### src/rtl/dtc_pkg.sv
// Shared constants and types for the dtc confusion-matrix collector.
// Class-code width, matrix geometry and the collector FSM states.
package dtc_pkg;

    localparam int CLS_W       = 2;
    localparam int NUM_CLASSES = 2 ** CLS_W;
    localparam int IDX_W       = 2 * CLS_W;
    localparam int NUM_CELLS   = NUM_CLASSES * NUM_CLASSES;

    typedef enum logic [2:0] {
        IDLE,
        CLEAR,
        ACCUM,
        REPORT,
        DONE
    } state_e;

    // Matrix cell index: row = true label, column = prediction.
    function automatic logic [IDX_W-1:0] cell_idx(
        input logic [CLS_W-1:0] label,
        input logic [CLS_W-1:0] pred
    );
        return {label, pred};
    endfunction

endpackage

### src/rtl/dtc_sat_counter.sv
// Saturating up-counter with synchronous clear.
// Ports: clk, rst (sync, active-high), clr, inc, q (count), at_max (q is all ones).
module dtc_sat_counter #(
    parameter int W = 16
) (
    input  logic         clk,
    input  logic         rst,
    input  logic         clr,
    input  logic         inc,
    output logic [W-1:0] q,
    output logic         at_max
);

    logic [W-1:0] cnt_q;
    logic [W-1:0] cnt_d;

    assign at_max = &cnt_q;
    assign q      = cnt_q;

    always_comb begin
        cnt_d = cnt_q;
        if (clr) begin
            cnt_d = '0;
        end else if (inc && !at_max) begin
            cnt_d = cnt_q + 1'b1;
        end
    end

    always_ff @(posedge clk) begin
        if (rst) begin
            cnt_q <= '0;
        end else begin
            cnt_q <= cnt_d;
        end
    end

endmodule

### src/rtl/dtc_confusion_collector.sv
// Collects (prediction, label) pairs into a saturating 4x4 confusion matrix
// with total/correct counts, then streams the matrix out after the last sample.
// Ports: clk, rst (sync, active-high), start; input stream in_valid/in_ready/
// in_pred/in_label/in_last; output stream out_valid/out_ready/out_idx/out_data;
// status total_cnt, correct_cnt, sat (sticky per batch), done (1-cycle pulse).
module dtc_confusion_collector
    import dtc_pkg::*;
#(
    parameter int CNT_W = 16
) (
    input  logic             clk,
    input  logic             rst,
    input  logic             start,
    input  logic             in_valid,
    output logic             in_ready,
    input  logic [CLS_W-1:0] in_pred,
    input  logic [CLS_W-1:0] in_label,
    input  logic             in_last,
    output logic             out_valid,
    input  logic             out_ready,
    output logic [IDX_W-1:0] out_idx,
    output logic [CNT_W-1:0] out_data,
    output logic [CNT_W-1:0] total_cnt,
    output logic [CNT_W-1:0] correct_cnt,
    output logic             sat,
    output logic             done
);

    state_e           state_q;
    state_e           state_d;
    logic [IDX_W-1:0] idx_q;
    logic [IDX_W-1:0] idx_d;
    logic             sat_q;
    logic             sat_d;

    logic [CNT_W-1:0]     cell_q [NUM_CELLS];
    logic [NUM_CELLS-1:0] cell_inc;
    logic [NUM_CELLS-1:0] cell_max;

    logic             clr;
    logic             in_hs;
    logic             out_hs;
    logic             is_corr;
    logic             tot_max;
    logic             corr_max;
    logic             sat_hit;
    logic [IDX_W-1:0] in_idx;

    assign in_ready  = (state_q == ACCUM);
    assign out_valid = (state_q == REPORT);
    assign done      = (state_q == DONE);
    assign clr       = (state_q == CLEAR);
    assign out_idx   = idx_q;
    assign out_data  = cell_q[idx_q];
    assign sat       = sat_q;

    assign in_hs   = in_valid && in_ready;
    assign out_hs  = out_valid && out_ready;
    assign in_idx  = cell_idx(in_label, in_pred);
    assign is_corr = (in_pred == in_label);

    always_comb begin
        cell_inc = '0;
        if (in_hs) begin
            cell_inc[in_idx] = 1'b1;
        end
    end

    for (genvar i = 0; i < NUM_CELLS; i++) begin : g_cell
        dtc_sat_counter #(.W(CNT_W)) u_cell (
            .clk    (clk),
            .rst    (rst),
            .clr    (clr),
            .inc    (cell_inc[i]),
            .q      (cell_q[i]),
            .at_max (cell_max[i])
        );
    end

    dtc_sat_counter #(.W(CNT_W)) u_total (
        .clk    (clk),
        .rst    (rst),
        .clr    (clr),
        .inc    (in_hs),
        .q      (total_cnt),
        .at_max (tot_max)
    );

    dtc_sat_counter #(.W(CNT_W)) u_correct (
        .clk    (clk),
        .rst    (rst),
        .clr    (clr),
        .inc    (in_hs && is_corr),
        .q      (correct_cnt),
        .at_max (corr_max)
    );

    // Any increment attempted on a counter already at max flags saturation.
    assign sat_hit = in_hs
                   && (cell_max[in_idx] || tot_max || (is_corr && corr_max));

    always_comb begin
        state_d = state_q;
        idx_d   = idx_q;
        sat_d   = sat_q;
        if (clr) begin
            sat_d = 1'b0;
        end else if (sat_hit) begin
            sat_d = 1'b1;
        end
        case (state_q)
            IDLE: begin
                if (start) begin
                    state_d = CLEAR;
                end
            end
            CLEAR: begin
                state_d = ACCUM;
            end
            ACCUM: begin
                if (in_hs && in_last) begin
                    state_d = REPORT;
                    idx_d   = '0;
                end
            end
            REPORT: begin
                if (out_hs) begin
                    idx_d = idx_q + 1'b1;
                    if (idx_q == IDX_W'(NUM_CELLS - 1)) begin
                        state_d = DONE;
                        idx_d   = '0;
                    end
                end
            end
            DONE: begin
                state_d = IDLE;
                idx_d   = '0;
            end
            default: begin
                state_d = IDLE;
                idx_d   = '0;
            end
        endcase
    end

    always_ff @(posedge clk) begin
        if (rst) begin
            state_q <= IDLE;
            idx_q   <= '0;
            sat_q   <= 1'b0;
        end else begin
            state_q <= state_d;
            idx_q   <= idx_d;
            sat_q   <= sat_d;
        end
    end

endmodule

### config.mk
export PLATFORM = ihp-sg13g2
export DESIGN_NAME = dtc_confusion_collector
export DESIGN_NICKNAME = d
export VERILOG_FILES = /design/src/rtl/dtc_pkg.sv /design/src/rtl/dtc_sat_counter.sv /design/src/rtl/dtc_confusion_collector.sv
export SDC_FILE = /design/constraint.sdc
export NUM_CORES = 1
export LEC_CHECK = 0
export BUFFER_PORTS_ARGS = -buffer_cell sg13g2_buf_2
export CORE_MARGIN = 20
export CORE_UTILIZATION = 67
export DETAILED_ROUTE_END_ITERATION = 10
export GPL_ROUTABILITY_DRIVEN = 0
export PLACE_DENSITY = 0.87
export SLEW_MARGIN = 20
export SYNTH_ARGS = -nofsm -noshare
export SYNTH_HDL_FRONTEND = slang
export SYNTH_SLANG_ARGS = --single-unit
### constraint.sdc
create_clock -name clk -period 4.65 [get_ports clk]
set_input_delay 0.93 -clock clk [delete_from_list [all_inputs] [get_ports clk]]
set_output_delay 0.93 -clock clk [all_outputs]
set_load 0.005 [all_outputs]
==> results_dict.tcl <==
set metrics [dict create \
    status "finished clean" \
    gr-total-overflow 0 \
    synth-main-ff-cell "dfrbpq_1" \
    maxCapViolations 0 \
    r2r_start "state_q[1]" \
    fin_skew_ns 0.004741 \
    routedWlPerCell_microns 29.61 \
    min_to "g_cell[4].u_cell.q[14]" \
    htree_num_levels 3 \
    initial_core_util_pct 68.56 \
    ys_ff_latch 296 \
    cts.sinks 296 \
    hold_viol_final 0 \
    cts_setup_buffers 0 \
    most-common-layout-cells "296 x nor2_1, 296 x dfrbpq_1, 296 x tiehi" \
    yosysSeqAreaShare_pct 44.75 \
    grt_pass1_wl_microns 94540 \
    timing.hold.ws_ns 0.2947 \
    ir_drop_mv 1.854 \
    cts_hold_buf 0 \
    syn_to_final_growth_pct 8.595 \
    dieArea_sq_mm 0.06756 \
    coreArea_sq_mm 0.04726 \
    cts_resized 0 \
    numPortBuffers 65 \
    whs_path_depth 2 \
    grt_pass1_vias 13208 \
    drv_fanout 0 \
    min_period_over_period_pct 67.00 \
    yosys_warnings 1 \
    r2r_cells 8 \
    hpwl_microns 47180 \
    fin_area_sq_mm 0.03519 \
    wl_metal2_microns 32060 \
    grt_setup_unrepaired "false" \
    clockBufferDepth 3 \
    cts_buffers 46 \
    postPlaceCellArea_sq_mm 0.03316 \
    syn-instance-count 1903 \
    tap_cells 0 \
    antenna_found_initial 0 \
    cts.clk_slew.worst_paths_ns 0.03 \
    die_x_microns 259.9 \
    drtIter0Drc 1069 \
    cts-root-buf "buf_8" \
    die_y_microns 259.9 \
    endpoint_kind "output pin" \
    crit_arrival_ns 2.19 \
    nets 2098 \
    firstDrtPassIters 4 \
    r2r_setup_slack_ns 2.38 \
    grt_max_degree 9 \
    ant_nets 0 \
    metal4_length_microns 4749 \
    hold_path.class "reg2reg" \
    r2r_end "g_cell[5].u_cell.q[8]" \
    critPathLaunchType "flop" \
    synth.avg_cell_area_sq_um 17.03 \
    layout-drive-gt1-share_pct 6.941 \
    p_per_area_mw_per_mm2 164.2 \
    ios 66 \
    wl_microns 61850 \
    insertedDiodeCount 0 \
    drc 0 \
    clkLatencyLatePin_ns 0.31 \
    leakage_nw 944.9 \
    rows 57 \
    relSlewSlack_pct 76.58 \
    grt_usage_pct 11.80 \
    syn_area_sq_mm 0.03241 \
    critPathKind "reg2out" \
    tns_ns 0 \
    setup_violations 0 \
    vias 13549 \
    min_from "g_cell[4].u_cell.q[14]" \
    cp.required_ns 3.72 \
    critPathMaxFanout 8 \
    via_per_inst 6.486 \
    synth_cell_types 38 \
    wl_metal3_microns 24970 \
    cts_tree "done" \
    max_freq_ghz 0.3210 \
    finalMaxSlewViolations 0 \
    worst_pin_slew_ns 0.5872 \
    fin_crit_ns 3.115 \
]
registers in the layout, indices dropped and copies added, names as in the netlist:
name,count
u_correct.q,16
out_idx,4
g_cell.u_cell.q,256
u_total.q,16
state_q,3
sat,1
Yosys cell counts, types with 49 or more instances:
library cell | instances | area share (%)
nand2_1 | 99 | 2.2
mux4_1 | 80 | 9.4
xnor2_1 | 102 | 4.6
xor2_1 | 129 | 5.8
nor2_1 | 296 | 6.6
inv_1 | 49 | 0.82
nor3_1 | 49 | 1.4
a21oi_1 | 55 | 1.5
nand3_1 | 95 | 2.7
dfrbpq_1 | 296 | 45
nand4_1 | 116 | 3.9
buf_1 | 251 | 5.6
routing by layer:
metal   vias up  global-route usage, %  share of wire, %
Metal1     6767                      -                 -
Metal2     6211                  30.72                52
Metal3      566                  16.83                40
Metal4        5                  1.325               7.7
Metal5        -                      0              0.10
power by group:
group / internal, mW / switching [mW] / total [mW]
sequential: 3.46 / 0.00611 / 3.46
combinational: 0.0567 / 0.125 / 0.182
clock: 1.39 / 0.746 / 2.13
critical path, stage by stage, from the launching register on:
cell and delay, ns:
dfrbpq_1 0.38, buf_1 0.37, buf_1 0.40, mux4_1 0.39
mux4_1 0.23, buf_2 0.10
cell type report:
type	count	area, sq um
inverters	49	266.7
clock buffers	49	2027
repair buffers	149	1199
fillers	1938	12070
flip-flops and latches	296	14500
tie cells	296	2148
multi-input cells	1250	15050
cell families after synthesis:
kind of cell,after synthesis,share of synthesized area (%)
AO/OA/AOI/OAI,96,2.972
buffers and inverters,356,8.791
other,1,0.02240
XOR/XNOR,231,10.35
AND/OR/NAND/NOR,843,23.71
flip-flops,296,44.75
multiplexers,80,9.407
stage by stage:
step                      total power, mW  util, %  worst slack (ns)  std cells
final                               5.777    74.46             1.535       2089
after global placement              3.660    70.17             1.737       2040
after detailed placement            3.664    70.17             1.667       2040
after global routing                5.884    74.46             1.383       2089
after CTS                           5.771    74.46             1.473       2089
after floorplan                     3.643        -             2.475       2198
worst max-delay path by stage:
stage / start / to / cells after the start
3_5_place_dp: in_pred[0] / g_cell[8].u_cell.q[12] / 7
2_1_floorplan: out_idx[0] / out_data[10] / 5
6_report: out_idx[0] / out_data[10] / 5
4_1_cts: out_idx[0] / out_data[9] / 5
5_1_grt: out_idx[0] / out_data[9] / 5
3_3_place_gp: in_pred[0] / g_cell[8].u_cell.q[10] / 7
Power figures use the tool's default switching activity.
